**config.mk**
```make
export PLATFORM = asap7
export DESIGN_NAME = binary_adder_subtracter_flat
export DESIGN_NICKNAME = d
export VERILOG_FILES = /design/src/rtl/binary_adder_subtracter_pkg.sv /design/src/rtl/binary_adder_subtracter_if.sv /design/src/rtl/binary_adder_subtracter_full_adder.sv /design/src/rtl/binary_adder_subtracter.sv /design/src/flat_wrapper.sv
export SDC_FILE = /design/constraint.sdc
export NUM_CORES = 1
export LEC_CHECK = 0
export ABC_AREA = 0
export BUFFER_PORTS_ARGS = -buffer_cell BUFx4_ASAP7_75t_R
export CORE_AREA = 1 1 5.1 5.3
export CORNER = BC
export CTS_BUF_LIST = BUFx8_ASAP7_75t_R
export CTS_CLUSTER_DIAMETER = 40
export CTS_CLUSTER_SIZE = 20
export DETAILED_ROUTE_END_ITERATION = 6
export DIE_AREA = 0 0 6.1 6.3
export GPL_TIMING_DRIVEN = 0
export HOLD_SLACK_MARGIN = 2.0
export PLACE_DENSITY = 0.67
export SYNTH_ARGS = -nofsm -noshare
export SYNTH_HDL_FRONTEND = slang
export SYNTH_HIERARCHICAL = 1
export SYNTH_MINIMUM_KEEP_SIZE = 0
export SYNTH_SLANG_ARGS = --single-unit
```
**constraint.sdc**
```tcl
# times in ps, capacitances in fF
create_clock -name clk -period 315 [get_ports clk]
set_clock_uncertainty 10 [all_clocks]
set_input_delay 94.5 -clock clk [delete_from_list [all_inputs] [get_ports clk]]
set_output_delay 94.5 -clock clk [all_outputs]
set_load 2 [all_outputs]
```
**src/rtl/binary_adder_subtracter_pkg.sv**
```systemverilog
// Shared arithmetic constants for the adder/subtracter.
// OP_ADD / OP_SUB are the encodings of the mode bit s.
package binary_adder_subtracter_pkg;

    localparam logic OP_ADD = 1'b0;
    localparam logic OP_SUB = 1'b1;

endpackage

```
**src/rtl/binary_adder_subtracter_if.sv**
```systemverilog
// Operand/result bundle for the adder/subtracter.
// master drives in_valid/a/b/s; slave returns sum/v/c/out_valid.
interface binary_adder_subtracter_if #(
    parameter int WIDTH = 4
);

    logic             in_valid;
    logic [WIDTH-1:0] a;
    logic [WIDTH-1:0] b;
    logic             s;
    logic [WIDTH-1:0] sum;
    logic             v;
    logic             c;
    logic             out_valid;

    modport master (
        output in_valid, a, b, s,
        input  sum, v, c, out_valid
    );

    modport slave (
        input  in_valid, a, b, s,
        output sum, v, c, out_valid
    );

endinterface

```
**src/rtl/binary_adder_subtracter_full_adder.sv**
```systemverilog
// One-bit full adder cell of the ripple chain.
// Ports: x, y, cin in; s (sum bit), cout (majority) out.
module full_adder (
    input  logic x,
    input  logic y,
    input  logic cin,
    output logic s,
    output logic cout
);

    assign s    = x ^ y ^ cin;
    assign cout = (x & y) | (x & cin) | (y & cin);

endmodule

```
**src/rtl/binary_adder_subtracter.sv**
```systemverilog
// Registered ripple-carry add/sub with overflow and carry-out.
// Ports: clk, rst_n (async low), bus (slave: operands in, result out).
module binary_adder_subtracter
    import binary_adder_subtracter_pkg::*;
#(
    parameter int WIDTH = 4
) (
    input  logic                       clk,
    input  logic                       rst_n,
    binary_adder_subtracter_if.slave   bus
);

    logic             sub;
    logic [WIDTH-1:0] b_eff;
    logic [WIDTH-1:0] sum_c;
    logic [WIDTH:0]   cy;
    logic             v_c;

    // Subtract is a + ~b + 1: invert B and inject the +1 as carry-in.
    assign sub   = (bus.s == OP_SUB);
    assign b_eff = bus.b ^ {WIDTH{sub}};
    assign cy[0] = sub;

    for (genvar i = 0; i < WIDTH; i++) begin : g_rca
        full_adder u_fa (
            .x    (bus.a[i]),
            .y    (b_eff[i]),
            .cin  (cy[i]),
            .s    (sum_c[i]),
            .cout (cy[i+1])
        );
    end

    // Signed overflow: carry into MSB differs from carry out of MSB.
    assign v_c = cy[WIDTH] ^ cy[WIDTH-1];

    always_ff @(posedge clk or negedge rst_n) begin
        if (!rst_n) begin
            bus.sum       <= '0;
            bus.v         <= 1'b0;
            bus.c         <= 1'b0;
            bus.out_valid <= 1'b0;
        end else begin
            bus.out_valid <= bus.in_valid;
            if (bus.in_valid) begin
                bus.sum <= sum_c;
                bus.v   <= v_c;
                bus.c   <= cy[WIDTH];
            end
        end
    end

endmodule

```
**src/flat_wrapper.sv**
```systemverilog
// flat-port wrapper written by rule: the top's interface ports become plain ports
module binary_adder_subtracter_flat import binary_adder_subtracter_pkg::*;
#(
    parameter int WIDTH = 4
)
  (clk, rst_n, bus_in_valid, bus_a, bus_b, bus_s, bus_sum, bus_v, bus_c, bus_out_valid);
  binary_adder_subtracter_if #(.WIDTH(WIDTH)) bus_i ();
  input  logic clk;
  input  logic rst_n;
  input wire logic [$bits(bus_i.in_valid)-1:0] bus_in_valid;
  input wire logic [$bits(bus_i.a)-1:0] bus_a;
  input wire logic [$bits(bus_i.b)-1:0] bus_b;
  input wire logic [$bits(bus_i.s)-1:0] bus_s;
  output wire logic [$bits(bus_i.sum)-1:0] bus_sum;
  output wire logic [$bits(bus_i.v)-1:0] bus_v;
  output wire logic [$bits(bus_i.c)-1:0] bus_c;
  output wire logic [$bits(bus_i.out_valid)-1:0] bus_out_valid;
  assign bus_i.in_valid = bus_in_valid;
  assign bus_i.a = bus_a;
  assign bus_i.b = bus_b;
  assign bus_i.s = bus_s;
  assign bus_sum = bus_i.sum;
  assign bus_v = bus_i.v;
  assign bus_c = bus_i.c;
  assign bus_out_valid = bus_i.out_valid;
  binary_adder_subtracter #(.WIDTH(WIDTH)) u_core (.clk(clk), .rst_n(rst_n), .bus(bus_i));
endmodule
```
=== After elaboration in Yosys (flattened, before gate mapping) ===
Cells that the tools add are included.

* Flip-flop bits (word level): 7
* Bits of input ports: 12
* Output and inout port bits: 7
* Logic and storage cells: 34

* Bitwise gates (word level): 30

{| class="wikitable"
|+ Operators with widths
! cell !! count
|-
| $and A1 B1 Y1 || 12
|-
| $xor A1 B1 Y1 || 9
|-
| $or A1 B1 Y1 || 8
|-
| $xor A4 B4 Y4 || 1
|}

=== Longest topological paths before layout ===
Gate-level depths: netlist (run 1).

* Depth in word-level cells: 14
* Depth in mapped cells: 12
* Depth with buffers taken out: 12

=== Modules after synthesis ===
The synthesis (run 1) kept the hierarchy.

{| class="wikitable"
|+ By module, submodules not included
! module !! times used !! cells each !! area an instance (um2) !! sequential area each (um2)
|-
| binary_adder_subtracter || 1 || 34 || 5.118 || 2.654
|-
| full_adder || 4 || 3 || 0.350 || 0.000
|}

=== Worst setup path before layout (run 1) ===
No wires, ideal clock.

* Kind: in2reg
* From: input bus_b[0]
* To: register, netlist name u_core/bus.v
* Setup time: 14.7 ps
* Arrival: 276.0 ps
* Data required time: 290.3 ps
* Slack: 14.3 ps
* Cell stages on the path: 12
* Path buffers: 0
* Cell sequence: XOR2x2 > FAx1 > INVx3 > FAx1 > INVx3 > FAx1 > INVx3 > FAx1 > INVx3 > XNOR2x1 > NAND2x1 > OA21x2

* Word-level cells in the longest chain between the ends: 14
* Elaborated cells between the ends (all ways): 18
* Those cells by class: 18 x bitwise

{| class="wikitable"
|+ RTL lines
! what !! line !! text
|-
| start: declaration || flat_wrapper.sv:12 || <nowiki>input wire logic [$bits(bus_i.b)-1:0] bus_b;</nowiki>
|-
| $xor A4 B4 Y4 (*) || binary_adder_subtracter.sv:21 || <nowiki>assign b_eff = bus.b ^ {WIDTH{sub}};</nowiki>
|-
| $and A1 B1 Y1 || binary_adder_subtracter_full_adder.sv:12 || <nowiki>assign cout = (x & y) | (x & cin) | (y & cin);</nowiki>
|-
| $or A1 B1 Y1 || binary_adder_subtracter_full_adder.sv:12 ||
|-
| $or A1 B1 Y1 (*) || binary_adder_subtracter_full_adder.sv:12 ||
|-
| net u_core.cy[1] || binary_adder_subtracter.sv:16 || <nowiki>logic [WIDTH:0] cy;</nowiki>
|-
| $and A1 B1 Y1 || binary_adder_subtracter_full_adder.sv:12 ||
|-
| $or A1 B1 Y1 || binary_adder_subtracter_full_adder.sv:12 ||
|-
| $or A1 B1 Y1 (*) || binary_adder_subtracter_full_adder.sv:12 ||
|-
| net u_core.cy[2] || binary_adder_subtracter.sv:16 ||
|-
| [... 1 more ...] || n/a ||
|-
| $or A1 B1 Y1 || binary_adder_subtracter_full_adder.sv:12 ||
|-
| $or A1 B1 Y1 (*) || binary_adder_subtracter_full_adder.sv:12 ||
|-
| net u_core.cy[3] || binary_adder_subtracter.sv:16 ||
|-
| $and A1 B1 Y1 || binary_adder_subtracter_full_adder.sv:12 ||
|-
| $or A1 B1 Y1 || binary_adder_subtracter_full_adder.sv:12 ||
|-
| $or A1 B1 Y1 (*) || binary_adder_subtracter_full_adder.sv:12 ||
|-
| net u_core.cy[4] || binary_adder_subtracter.sv:16 ||
|-
| $xor A1 B1 Y1 (*) || binary_adder_subtracter.sv:35 || <nowiki>assign v_c = cy[WIDTH] ^ cy[WIDTH-1];</nowiki>
|}

Mark *: on every way through the listed nets, which the timed path passes. The rest lies on a longest branch.
A chain may end at the register's enable or synchronous reset.

=== Final worst setup path (run 1) ===
* From: input bus_s
* To: register, netlist name u_core/bus.v

* Word-level cells in the longest chain between the ends: 14
* Elaborated cells between the ends (all ways): 22
* Those cells by class: 22 x bitwise

{| class="wikitable"
|+ RTL lines
! what !! line !! text
|-
| start: declaration || flat_wrapper.sv:13 || <nowiki>input wire logic [$bits(bus_i.s)-1:0] bus_s;</nowiki>
|-
| $xor A4 B4 Y4 (*) || binary_adder_subtracter.sv:21 ||
|-
| net u_core.b_eff[0] || binary_adder_subtracter.sv:14 || <nowiki>logic [WIDTH-1:0] b_eff;</nowiki>
|-
| $and A1 B1 Y1 || binary_adder_subtracter_full_adder.sv:12 ||
|-
| $or A1 B1 Y1 || binary_adder_subtracter_full_adder.sv:12 ||
|-
| $or A1 B1 Y1 (*) || binary_adder_subtracter_full_adder.sv:12 ||
|-
| net u_core.cy[1] || binary_adder_subtracter.sv:16 ||
|-
| $and A1 B1 Y1 || binary_adder_subtracter_full_adder.sv:12 ||
|-
| $or A1 B1 Y1 || binary_adder_subtracter_full_adder.sv:12 ||
|-
| [... 1 more ...] || n/a ||
|-
| net u_core.cy[2] || binary_adder_subtracter.sv:16 ||
|-
| [... 1 more ...] || n/a ||
|-
| $or A1 B1 Y1 || binary_adder_subtracter_full_adder.sv:12 ||
|-
| $or A1 B1 Y1 (*) || binary_adder_subtracter_full_adder.sv:12 ||
|-
| net u_core.cy[3] || binary_adder_subtracter.sv:16 ||
|-
| $and A1 B1 Y1 || binary_adder_subtracter_full_adder.sv:12 ||
|-
| $or A1 B1 Y1 || binary_adder_subtracter_full_adder.sv:12 ||
|-
| $or A1 B1 Y1 (*) || binary_adder_subtracter_full_adder.sv:12 ||
|-
| net u_core.cy[4] || binary_adder_subtracter.sv:16 ||
|-
| $xor A1 B1 Y1 (*) || binary_adder_subtracter.sv:35 ||
|}

Marked as above.

==> flow_summary.rst, run 1 <==
.. list-table::
   :header-rows: 1

   * - Metric
     - Value
   * - Status
     - finished, final reports clean
   * - H-Tree Depth
     - 1
   * - Final count of hold timing violations
     - 0
   * - Worst min-delay path category
     - register to register
   * - Flip-flop and latch count after synthesis
     - 7
   * - Clock tree buffer depth
     - 2
   * - Number of unique standard cell types used by synthesis
     - 13
   * - Global-route wire length before repair
     - ~150 um
   * - Global-route usage over all layers
     - ~3.2%
   * - Slack of the critical path
     - roughly 18 ps
   * - Post-CTS Repair Setup Buffers
     - 0
   * - Critical Path End Type
     - register
   * - First drt pass iteration count
     - 2
   * - Global Route M3 Usage
     - under 10%
   * - Setup repair after global routing missed its margin
     - false
   * - Count of cells resized by post-cts repair
     - 0
   * - # DRC
     - 0
   * - Hold Path Cell Cnt
     - 2
   * - Number of clock buffers inserted by TritonCTS
     - 3
   * - Core area
     - about 16 um^2
   * - Portion of the clock cycle consumed by the worst path in the final layout
     - about 94%
   * - M4 Track Usage GR
     - ~2.5%
   * - Arrival time of the worst setup path
     - 305 ps
   * - Share of post-route cells with drive strength above 1
     - 51.4%
   * - Count of pins over their slew limit
     - 0
   * - M2 GRT Util
     - 4.69%
   * - Depth of the critical timing path with buffers and inverters included
     - 13
   * - Initial Utilization
     - between 30% and 40%
   * - Number of global-route vias before repair
     - about 420
   * - Signed area change from the synthesized netlist to the final layout
     - 54.4%
   * - Vias after detailed routing
     - ~400
   * - CP bufs+invs
     - 5
   * - Classification of the worst setup path
     - primary input to register
   * - Last weighted congestion value of the routability-driven placer
     - between 0.4 and 0.5
   * - Leakage power figure
     - 5.36 nW
   * - Final antenna diode count
     - 0
   * - Count of buffers inserted at the top-level ports
     - 18
   * - Nature of the critical path startpoint
     - primary input
   * - Initial DRC count
     - 12
   * - Number of sinks handled by clock tree synthesis
     - 7
   * - Cell at the root of the clock tree
     - BUFx8
   * - Netlist Area Pre-Place
     - 6.52 um^2
   * - Synthesis warning total
     - 37
   * - Post-synthesis area per instance
     - ~0.14 um^2
   * - Average routed wire per standard cell
     - between 0.8 and 0.9 um
   * - List of cells traversed by the critical path
     - BUFx4 -> XOR2x2 -> FAx1 -> INVx3 -> FAx1 -> INVx3 -> FAx1 -> INVx3 -> FAx1 -> INVx3 -> XNOR2x1 -> NAND2x1 -> OA21x2
   * - Power Total
     - ~160 uW
   * - Highest cell delay on the worst timing path
     - 23 ps
   * - # placed instances
     - 100
   * - Reg clk slew, reported paths
     - about 7.4 ps
   * - Antenna-violating nets left
     - 0
   * - Critical path peak fanout
     - 5
   * - Worst slew pin tran
     - 47.5 ps
   * - Logic depth of the worst register-to-register path
     - 2
   * - Post-Place Setup Slack
     - -14.4 ps
   * - Clock latency on the worst-skew pair
     - ~31 ps
   * - Site row count
     - 15
   * - Overflow left after global routing
     - 0
   * - Min cycle time layout
     - between 200 and 300 ps
   * - Hold_buf cts
     - 0
   * - Total of max-cap violations
     - 0
   * - Power density relative to cell area
     - ~16000 nW/um^2
   * - Worst path slowest cell
     - FAx1
   * - Die Footprint
     - 38.4 um^2
   * - Wire length after detailed routing
     - between 80 and 90 um
   * - Die outline width
     - between 6 and 7 um
   * - TritonCTS clock tree
     - done
   * - Number of placed I/O pins
     - 19
   * - Final Util
     - roughly 61%
   * - Gr busiest metal
     - M3
   * - IR Drop Worst-Case VDD
     - approximately 0.0040 V
   * - Instance count of the mapped netlist
     - 46
   * - Fmax
     - approximately 3400 MHz
   * - Largest net degree at the start of global routing
     - 11
   * - Max-Slew Margin vs Limit
     - a little under nine tenths
   * - Hpwl dp
     - between 70 and 80 um
   * - Aggregate negative setup slack
     - 0 ps
   * - Kind of cell with the highest combined delay on the critical path
     - adder cells
   * - Worst endpoint required time
     - between 300 and 400 ps
   * - Net count reported at finish
     - 91
   * - Setup Viol. Count Final
     - 0
   * - Via-per-instance ratio
     - roughly 3.9
   * - Part of the Yosys area used for sequential elements
     - between 40% and 50%
   * - Fin cells
     - 104
   * - Floorplan die height
     - between 6 and 7 um
layout by cell type, fill, tap and decap left out, types with 3 or more instances in the layout:
master       instances
NOR2x1               4
XOR2x2               4
FAx1                 4
TIEHIx1              7
INVx1                9
DFFASRHQNx1          7
INVx3                8
BUFx8                3
BUFx4               18
logic make-up after synthesis:
group	count (synthesis)	share of synthesized area, %
buffers and inverters	17	16.6
DFF	7	40.7
AOI/OAI and AO/OA	6	8.95
and+or+nand+nor	6	8.05
xor gates and xnor gates	5	12.5
adders and majority gates	4	12.5
other	1	0.671
layout make-up:
class	count	area, um^2
Fill cell	101	6.34
Multi-Input combinational cell	21	2.74
Sequential cell	7	2.65
Timing Repair Buffer	18	1.84
Inverter	16	0.933
Tap cell	30	0.875
Clock buffer	3	0.525
Tie cell	7	0.306
Buffer	1	0.146
Clock inverter	1	0.0437
registers in the layout, summed over array words and instances (netlist names):
signal,cells
u_core/bus.out_valid,1
u_core/bus.sum,4
u_core/bus.c,1
u_core/bus.v,1
worst register-to-register path, stage delays in order, from the launching register on:
cell and delay, ps:
DFFASRHQNx1 44, NOR2x1 10, AO21x2 12
per-layer routing:
metal | wire length [um] | share of wire (%)
M7 | 0 | 0
M6 | 0 | 0
M5 | 6 | 6.8
M4 | 16 | 18
M3 | 40 | 45
M2 | 24 | 27
through the flow:
stage	area, um^2	hold WS (ps)
final	10.1	39.0
after global routing	10.1	40.8
after CTS	10.1	39.2
after detailed placement	9.49	38.9
after global placement	9.49	38.8
after floorplan	6.78	40.1
Yosys cell counts, drive strengths merged:
cell type / instances / area (um^2)
DFFASRHQN: 7 / 2.65
BUF: 1 / 0.146
FA: 4 / 0.816
INV: 16 / 0.933
TIEHI: 1 / 0.0437
NAND2: 2 / 0.175
OA21: 2 / 0.204
NOR2: 4 / 0.350
XOR2: 4 / 0.642
AO21: 4 / 0.379
XNOR2: 1 / 0.175
power by group:
group	switching, mW	total [mW]	internal [mW]
sequential	0.00378	0.0415	0.0377
clock	0.0131	0.0567	0.0435
combinational	0.0266	0.0596	0.0331
total	0.0435	0.158	0.114
final timing paths:
kind                                               start                             end  slack (ps)
max                                                bus_s        u_core/bus.v$_DFFE_PN0P_          18
min                        u_core/bus.sum[0]$_DFFE_PN0P_   u_core/bus.sum[0]$_DFFE_PN0P_          39
max reg2reg                u_core/bus.sum[1]$_DFFE_PN0P_   u_core/bus.sum[1]$_DFFE_PN0P_         226
min reg2reg                u_core/bus.sum[0]$_DFFE_PN0P_   u_core/bus.sum[0]$_DFFE_PN0P_          39
max in group asynchronous                          rst_n  u_core/bus.out_valid$_DFF_PN0_         233
min in group asynchronous                          rst_n   u_core/bus.sum[0]$_DFFE_PN0P_          52
(Power assumes the default switching activity.)
==> run 2: changes to the inputs <==
--- a/config.mk
+++ b/config.mk
@@ -16,9 +16,6 @@
 export DIE_AREA = 0 0 6.1 6.3
 export GPL_TIMING_DRIVEN = 0
 export HOLD_SLACK_MARGIN = 2.0
-export PLACE_DENSITY = 0.67
 export SYNTH_ARGS = -nofsm -noshare
 export SYNTH_HDL_FRONTEND = slang
-export SYNTH_HIERARCHICAL = 1
-export SYNTH_MINIMUM_KEEP_SIZE = 0
 export SYNTH_SLANG_ARGS = --single-unit
==> run 2 against run 1 <==
Maximum frequency grew 12%. Worst hold slack gained 0.16 ps. Routed wire length rose by 1.1%. Sequential cell count did not move. First-iteration DRC count down 25%. Critical endpoint is now u_core.bus.sum[3]$_DFFE_PN0P_. Largest cell class unchanged. Largest power group is now the clock network.
==> flow_summary.rst, run 2 <==
.. list-table::
   :header-rows: 1

   * - Metric
     - Value
   * - Status
     - finished, final reports clean (unchanged)
   * - Design internal power
     - 105 uW (was 114 uW)
   * - Antenna-violating nets left
     - 0 (unchanged)
   * - IR Drop Worst-Case VDD
     - 0.00387 V (was 0.00399 V)
   * - Switch share
     - 25.3% (was 27.5%)
   * - Final count of hold timing violations
     - 0 (unchanged)
   * - Worst endpoint required time
     - 322 ps (about the same)
   * - Ys flop type
     - DFFASRHQNx1 (unchanged)
   * - Vias after detailed routing
     - 408 (was 401)
   * - Initial DRC count
     - 9 (was 12)
   * - # placed instances
     - 97 (was 100)
   * - Post-layout instance area
     - 9.61 um^2 (was 10.1 um^2)
   * - Number of placed I/O pins
     - 19 (unchanged)
   * - Placed cell area
     - 9.04 um^2 (was 9.49 um^2)
   * - Total of max-cap violations
     - 0 (unchanged)
   * - Part of the Yosys area used for sequential elements
     - 43.8% (was 40.7%)
   * - Count of buffers inserted at the top-level ports
     - 18 (unchanged)
   * - Last weighted congestion value of the routability-driven placer
     - 0.463 (was 0.494)
   * - Synth async-reset ratio
     - 100% (unchanged)
   * - Commonest cells post-synth
     - INVx1, DFFASRHQNx1, NAND2x1, OA21x2 (was INVx1, INVx3, DFFASRHQNx1)
   * - Reg with most FFs
     - u_core.bus.sum (was u_core/bus.sum)
   * - Setup slack of the worst register-to-register path
     - 222 ps (was 226 ps)
   * - Clk pwr share
     - 40.7% (was 35.9%)
   * - Final antenna diode count
     - 0 (unchanged)
   * - Synthesis warning total
     - 1 (was 37)
   * - Setup repair after global routing missed its margin
     - false (unchanged)
   * - Global-route wire length before repair
     - 174 um (was 153 um)
   * - # DRC
     - 0 (unchanged)
   * - Number of clock buffers inserted by TritonCTS
     - 3 (unchanged)
   * - H-Tree Depth
     - 1 (unchanged)
   * - Fin cells
     - 101 (was 104)
   * - Leakage power figure
     - 5.05 nW (was 5.36 nW)
   * - Arrival time of the worst setup path
     - 274 ps (was 305 ps)
   * - Worst min-delay path category
     - register to register (unchanged)
   * - Initial Utilization
     - 37.0% (was 39.7%)
   * - Hold_buf cts
     - 0 (unchanged)
   * - Critical Path End Type
     - register (unchanged)
   * - Cell with the most instances after synthesis
     - INVx1
   * - Max-Slew Margin vs Limit
     - 81.7% (was 85.2%)
   * - Flip-flop and latch count after synthesis
     - 7 (unchanged)
   * - Proportion of power drawn by flip-flops and latches
     - 27.4% (was 26.3%)
   * - Clock tree buffer depth
     - 2 (unchanged)
   * - Fmax
     - 3760 MHz (was 3360 MHz)
   * - Main area contributors after synthesis
     - DFFASRHQNx1, FAx1, INVx1, OA21x2, NAND2x1 (was DFFASRHQNx1, FAx1, XOR2x2, INVx3, INVx1)
   * - Average routed wire per standard cell
     - 0.881 um (was 0.846 um)
   * - Fraction of post-synthesis cell area in the top cell type by area
     - 43.8% (was 40.7%)
   * - Amount of wire on M4 after detailed routing
     - 11 um (was 16 um)
   * - Flip-flop count of the largest register after layout
     - 4 (unchanged)
   * - Reg clk slew, reported paths
     - 7 ps (about the same)
   * - Power density relative to cell area
     - 14600 nW/um^2 (was 15700 nW/um^2)
   * - Min cycle time layout
     - 266 ps (was 297 ps)
   * - Clock latency on the worst-skew pair
     - 31 ps (about the same)
   * - Overflow left after global routing
     - 0 (unchanged)
   * - Classification of the worst setup path
     - primary input to register (unchanged)
   * - Wire length after detailed routing
     - 89 um (was 88 um)
   * - Most used cells in the layout excluding fill and tap cells
     - BUFx4, INVx1, DFFASRHQNx1, TIEHIx1 (was BUFx4, INVx1, INVx3)
   * - Worst slew pin tran
     - 58.4 ps (was 47.5 ps)
   * - Yosys top cell by area
     - DFFASRHQNx1 (unchanged)
   * - Portion of the clock cycle consumed by the worst path in the final layout
     - 84.5% (was 94.4%)
   * - Aggregate negative setup slack
     - 0 ps (unchanged)
   * - Most common cell after layout, fill and taps aside
     - BUFx4 (unchanged)
   * - Core area
     - 16.4 um^2 (unchanged)
   * - Critical path peak fanout
     - 3 (was 5)
   * - Net count reported at finish
     - 87 (was 91)
   * - Signed area change from the synthesized netlist to the final layout
     - 58.4% (was 54.4%)
   * - Setup Viol. Count Final
     - 0 (unchanged)
   * - Site row count
     - 15 (unchanged)
   * - DRT M2 WL
     - 28 um (was 24 um)
   * - Count of cells resized by post-cts repair
     - 0 (unchanged)
   * - Cell at the root of the clock tree
     - BUFx8 (unchanged)
   * - Post-synthesis area per instance
     - 0.141 um^2 (was 0.142 um^2)
   * - Largest net degree at the start of global routing
     - 11 (unchanged)
   * - First drt pass iteration count
     - 2 (unchanged)
   * - Post-CTS Repair Setup Buffers
     - 0 (unchanged)
   * - Die outline width
     - 6.10 um (unchanged)
   * - Die Footprint
     - 38.4 um^2 (unchanged)
   * - Share of post-route cells with drive strength above 1
     - 43.7% (was 51.4%)
   * - Hpwl dp
     - 82.1 um (was 79.8 um)
   * - Floorplan die height
     - 6.30 um (unchanged)
   * - Number of global-route vias before repair
     - 437 (was 424)
   * - Combinational cell fraction of total power
     - 31.9% (was 37.8%)
   * - Number of sinks handled by clock tree synthesis
     - 7 (unchanged)
   * - M3 routed WL
     - 40 um (unchanged)
   * - Nature of the critical path startpoint
     - primary input (unchanged)
   * - Number of unique standard cell types used by synthesis
     - 16 (was 13)
   * - Via-per-instance ratio
     - 4.04 (was 3.86)
   * - Netlist Area Pre-Place
     - 6.07 um^2 (was 6.52 um^2)
   * - Instance count of the mapped netlist
     - 43 (was 46)
   * - TritonCTS clock tree
     - done (unchanged)
   * - Global-route usage over all layers
     - 3.75% (was 3.22%)
   * - Count of pins over their slew limit
     - 0 (unchanged)
   * - Net Sw Power
     - 35.4 uW (was 43.5 uW)
==> run 2: power groups by stage <==
stage	Clock, mW	Combinational (mW)	Sequential [mW]
2_1_floorplan	0	0.0271	0.0385
3_3_place_gp	0	0.0449	0.0388
3_5_place_dp	0	0.0451	0.0388
4_1_cts	0.0574	0.0452	0.0384
5_1_grt	0.0590	0.0470	0.0387
6_report	0.0570	0.0446	0.0384
==> run 2: per-layer routing <==
| metal | share of wire, % | up-vias | GRT usage, % |
|---|---|---|---|
| M2 | 31 | 201 | 7.20 |
| M5 | 9.0 | 0 | 3.92 |
| M6 | 0 | 0 | 0 |
| M1 | - | 170 | - |
| M4 | 12 | 11 | 2.18 |
| M7 | 0 | - | 0 |
| M3 | 45 | 26 | 5.70 |
==> run 2: cells by family (layout without fill, tap and decap cells) <==
family	count (synthesis)	after routing	synth area share, %
AND/OR/NAND/NOR	11	11	17.5
other	1	7	0.721
flip-flops	7	7	43.8
buffers and inverters	11	33	8.41
AO/OA/AOI/OAI	7	7	11.5
adder cells (fa/ha/maj)	3	3	10.1
XOR/XNOR	3	3	7.93
==> run 2: area by class of cell <==
type,instances,area [um^2]
Buffer,1,0.0729
Sequential cell,7,2.65
Tie cell,7,0.306
Clock buffer,3,0.525
Fill cell,103,6.79
Clock inverter,1,0.0437
Multi-Input combinational cell,24,2.86
Timing Repair Buffer,18,1.84
Inverter,10,0.437
Tap cell,30,0.875
==> run 2: path summary, 6_finish.rpt <==
check                                              start                       endpoint  depth (start not counted)
setup / recovery                                bus_b[0]  u_core.bus.sum[3]$_DFFE_PN0P_                          8
hold / removal             u_core.bus.sum[0]$_DFFE_PN0P_  u_core.bus.sum[0]$_DFFE_PN0P_                          2
setup reg to reg                u_core.bus.v$_DFFE_PN0P_       u_core.bus.v$_DFFE_PN0P_                          2
hold reg to reg            u_core.bus.sum[0]$_DFFE_PN0P_  u_core.bus.sum[0]$_DFFE_PN0P_                          2
max in group asynchronous                          rst_n  u_core.bus.sum[2]$_DFFE_PN0P_                          1
min in group asynchronous                          rst_n  u_core.bus.sum[0]$_DFFE_PN0P_                          1
==> run 2: worst max-delay path: stages <==
cell and delay (ps):
BUFx4 17, AND2x2 17, AO21x1 19, FAx1 21
FAx1 32, FAx1 44, NAND2x1 12, OA21x2 17
==> run 2: stage by stage <==
step	hold WS (ps)	util (%)	setup WS, ps	power, mW
2_1_floorplan	41.3	-	42.8	0.0657
3_3_place_gp	39.0	55.1	16.3	0.0837
3_5_place_dp	38.8	55.1	14.6	0.0839
4_1_cts	39.3	58.6	46.9	0.141
5_1_grt	40.7	58.6	41.1	0.145
6_report	39.1	58.6	48.8	0.140
==> run 3: changes to the inputs <==
==> constraint.sdc (replaced) <==
# times in ps, capacitances in fF
create_clock -name clk -period 250 [get_ports clk]
set_clock_uncertainty 10 [all_clocks]
set_input_delay 75 -clock clk [delete_from_list [all_inputs] [get_ports clk]]
set_output_delay 75 -clock clk [all_outputs]
set_load 2 [all_outputs]
==> run 3 against run 2 <==
Register-to-register slack got worse by 65 ps. Utilization is 0.53 points higher. Critical path type unchanged. Setup slack lost 38 ps. Cell area up 0.91%.
==> flow_summary.rst, run 3 (synthesis gave the netlist of run 2 again) <==
.. list-table::
   :header-rows: 1

   * - Metric
     - Value
   * - Classification of the worst setup path
     - primary input to register (unchanged)
   * - Overflow left after global routing
     - 0 (unchanged)
   * - Number of sinks handled by clock tree synthesis
     - 7 (unchanged)
   * - Critical Path End Type
     - register (unchanged)
   * - Placed cell area
     - 9.04 um^2 (unchanged)
   * - Clock tree buffer depth
     - 2 (unchanged)
   * - Fin cells
     - 102 (was 101)
   * - Fmax
     - about 4200 MHz
   * - Average routed wire per standard cell
     - 0.931 um (was 0.881 um)
   * - Initial Utilization
     - 37.0% (unchanged)
   * - Final antenna diode count
     - 0 (unchanged)
   * - Cell at the root of the clock tree
     - BUFx8 (unchanged)
   * - Portion of the clock cycle consumed by the worst path in the final layout
     - 95.5%
   * - # DRC
     - 0 (unchanged)
   * - Last weighted congestion value of the routability-driven placer
     - 0.463 (about the same)
   * - Aggregate negative setup slack
     - 0 ps (unchanged)
   * - Flip-flop count of the largest register after layout
     - 4 (unchanged)
   * - Number of clock buffers inserted by TritonCTS
     - 3 (unchanged)
   * - Antenna-violating nets left
     - 0 (unchanged)
   * - Site row count
     - 15 (unchanged)
   * - Worst slew pin tran
     - 48.5 ps (was 58.4 ps)
   * - Global-route usage over all layers
     - 4.03% (was 3.75%)
   * - Hpwl dp
     - 88.3 um (was 82.1 um)
   * - Slack of the critical path
     - 11.2 ps (was 48.8 ps)
   * - Global-route wire length before repair
     - 186 um (was 174 um)
   * - Largest net degree at the start of global routing
     - 11 (unchanged)
   * - Nature of the critical path startpoint
     - primary input (unchanged)
   * - H-Tree Depth
     - 1 (unchanged)
   * - First drt pass iteration count
     - 2 (unchanged)
   * - Count of pins over their slew limit
     - 0 (unchanged)
   * - Net count reported at finish
     - 88 (was 87)
   * - Vias after detailed routing
     - 406 (was 408)
   * - Initial DRC count
     - 3 (was 9)
   * - Area of the multi-input gates
     - 2.86 um^2 (unchanged)
   * - Setup Viol. Count Final
     - 0 (unchanged)
   * - Worst endpoint required time
     - 258 ps (was 322 ps)
   * - Most used cells in the layout excluding fill and tap cells
     - BUFx4, INVx1, DFFASRHQNx1, TIEHIx1 (unchanged)
   * - Reg clk slew, reported paths
     - 7 ps (about the same)
   * - Final count of hold timing violations
     - 0 (unchanged)
   * - Floorplan die height
     - 6.30 um (unchanged)
   * - Number of global-route vias before repair
     - 478 (was 437)
   * - Leakage power figure
     - 5.11 nW (was 5.05 nW)
   * - Post-Place Setup Slack
     - -30.4 ps (was 14.6 ps)
   * - Die Footprint
     - 38.4 um^2 (unchanged)
   * - Number of placed I/O pins
     - 19 (unchanged)
   * - Switch share
     - 25.5% (was 25.3%)
   * - Wire length after detailed routing
     - 95 um (was 89 um)
   * - Arrival time of the worst setup path
     - 246 ps (was 274 ps)
   * - Signed area change from the synthesized netlist to the final layout
     - 59.9% (was 58.4%)
   * - Number of fillers in the final layout
     - 97 (was 103)
   * - IR Drop Worst-Case VDD
     - 0.00442 V (was 0.00387 V)
   * - Power density relative to cell area
     - 18400 nW/um^2 (was 14600 nW/um^2)
   * - Count of buffers inserted at the top-level ports
     - 18 (unchanged)
   * - Clock latency on the worst-skew pair
     - 31 ps (about the same)
   * - Clk pwr share
     - 40.4% (was 40.7%)
   * - Status
     - finished, final reports clean (unchanged)
   * - Worst min-delay path category
     - primary input to async pin (was register to register)
   * - Net Sw Power
     - 45.4 uW (was 35.4 uW)
   * - Count of cells resized by post-cts repair
     - 0 (unchanged)
   * - Max-Slew Margin vs Limit
     - 84.8% (was 81.7%)
   * - Via-per-instance ratio
     - 3.98 (was 4.04)
   * - Setup repair after global routing missed its margin
     - false (unchanged)
   * - Reg with most FFs
     - u_core.bus.sum (unchanged)
   * - Combinational cell fraction of total power
     - 32.3% (was 31.9%)
   * - Critical path peak fanout
     - 3 (unchanged)
   * - Min cycle time layout
     - 239 ps
   * - Proportion of power drawn by flip-flops and latches
     - 27.2% (was 27.4%)
   * - Sequential cell area
     - 2.65 um^2 (unchanged)
   * - Share of post-route cells with drive strength above 1
     - 44.4% (was 43.7%)
   * - TritonCTS clock tree
     - done (unchanged)
   * - Total of max-cap violations
     - 0 (unchanged)
   * - Design internal power
     - 133 uW (was 105 uW)
   * - Core area
     - 16.4 um^2 (unchanged)
   * - Most common cell after layout, fill and taps aside
     - BUFx4 (unchanged)
   * - Die outline width
     - 6.10 um (unchanged)
   * - Final Util
     - 59.1% (was 58.6%)
   * - # placed instances
     - 97 (unchanged)
   * - Post-layout instance area
     - 9.70 um^2 (was 9.61 um^2)
## run 3: power by group through the flow
stage               Clock [mW]  Sequential (mW)  Combinational [mW]
floorplan                    0           0.0485              0.0342
global placement             0           0.0488              0.0566
detailed placement           0           0.0491              0.0570
CTS                     0.0727           0.0486              0.0570
global route            0.0746           0.0489              0.0607
finish                  0.0721           0.0485              0.0577
## run 3: stage by stage
step                      hold WS [ps]  power [mW]
after floorplan                   41.3      0.0827
after global placement            39.0       0.105
after detailed placement          39.5       0.106
after CTS                         32.5       0.178
after global routing              32.5       0.184
final                             32.5       0.178
## run 3: repair_timing
item	4_1_cts	5_1_grt
endpoints found under the setup margin	0	1
hold buffers	0	0
setup buffers	0	1
## run 3: layer usage
metal	global-route usage, %	wire length [um]
M4	1.38	9
M6	0	0
M5	5.11	12
M2	7.18	31
M3	6.59	41
M7	0	0
## run 3: final timing paths
kind	startpoint	cells past startpoint	to	slack (ps)
min	rst_n	1	u_core.bus.sum[0]$_DFFE_PN0P_	32
max reg2reg	u_core.bus.v$_DFFE_PN0P_	2	u_core.bus.v$_DFFE_PN0P_	157
min reg2reg	u_core.bus.c$_DFFE_PN0P_	2	u_core.bus.c$_DFFE_PN0P_	39
max in group asynchronous	rst_n	1	u_core.bus.v$_DFFE_PN0P_	188
max	bus_b[0]	8	u_core.bus.sum[3]$_DFFE_PN0P_	11
min in group clk	u_core.bus.c$_DFFE_PN0P_	2	u_core.bus.c$_DFFE_PN0P_	39
## run 3: worst max-delay path: stages
cell	delay [ps]
BUFx4	17
AND2x2	17
AO21x1	19
FAx1	23
FAx1	27
FAx1	40
NAND2x1	12
OA21x2	17
## run 3: cell type report
class,instances,area share [%]
Multi-Input combinational cell,24,29.5
Sequential cell,7,27.4
Timing Repair Buffer,19,19.8
Tap cell,30,9.02
Clock buffer,3,5.41
Inverter,10,4.51
Tie cell,7,3.16
Buffer,1,0.752
Clock inverter,1,0.451
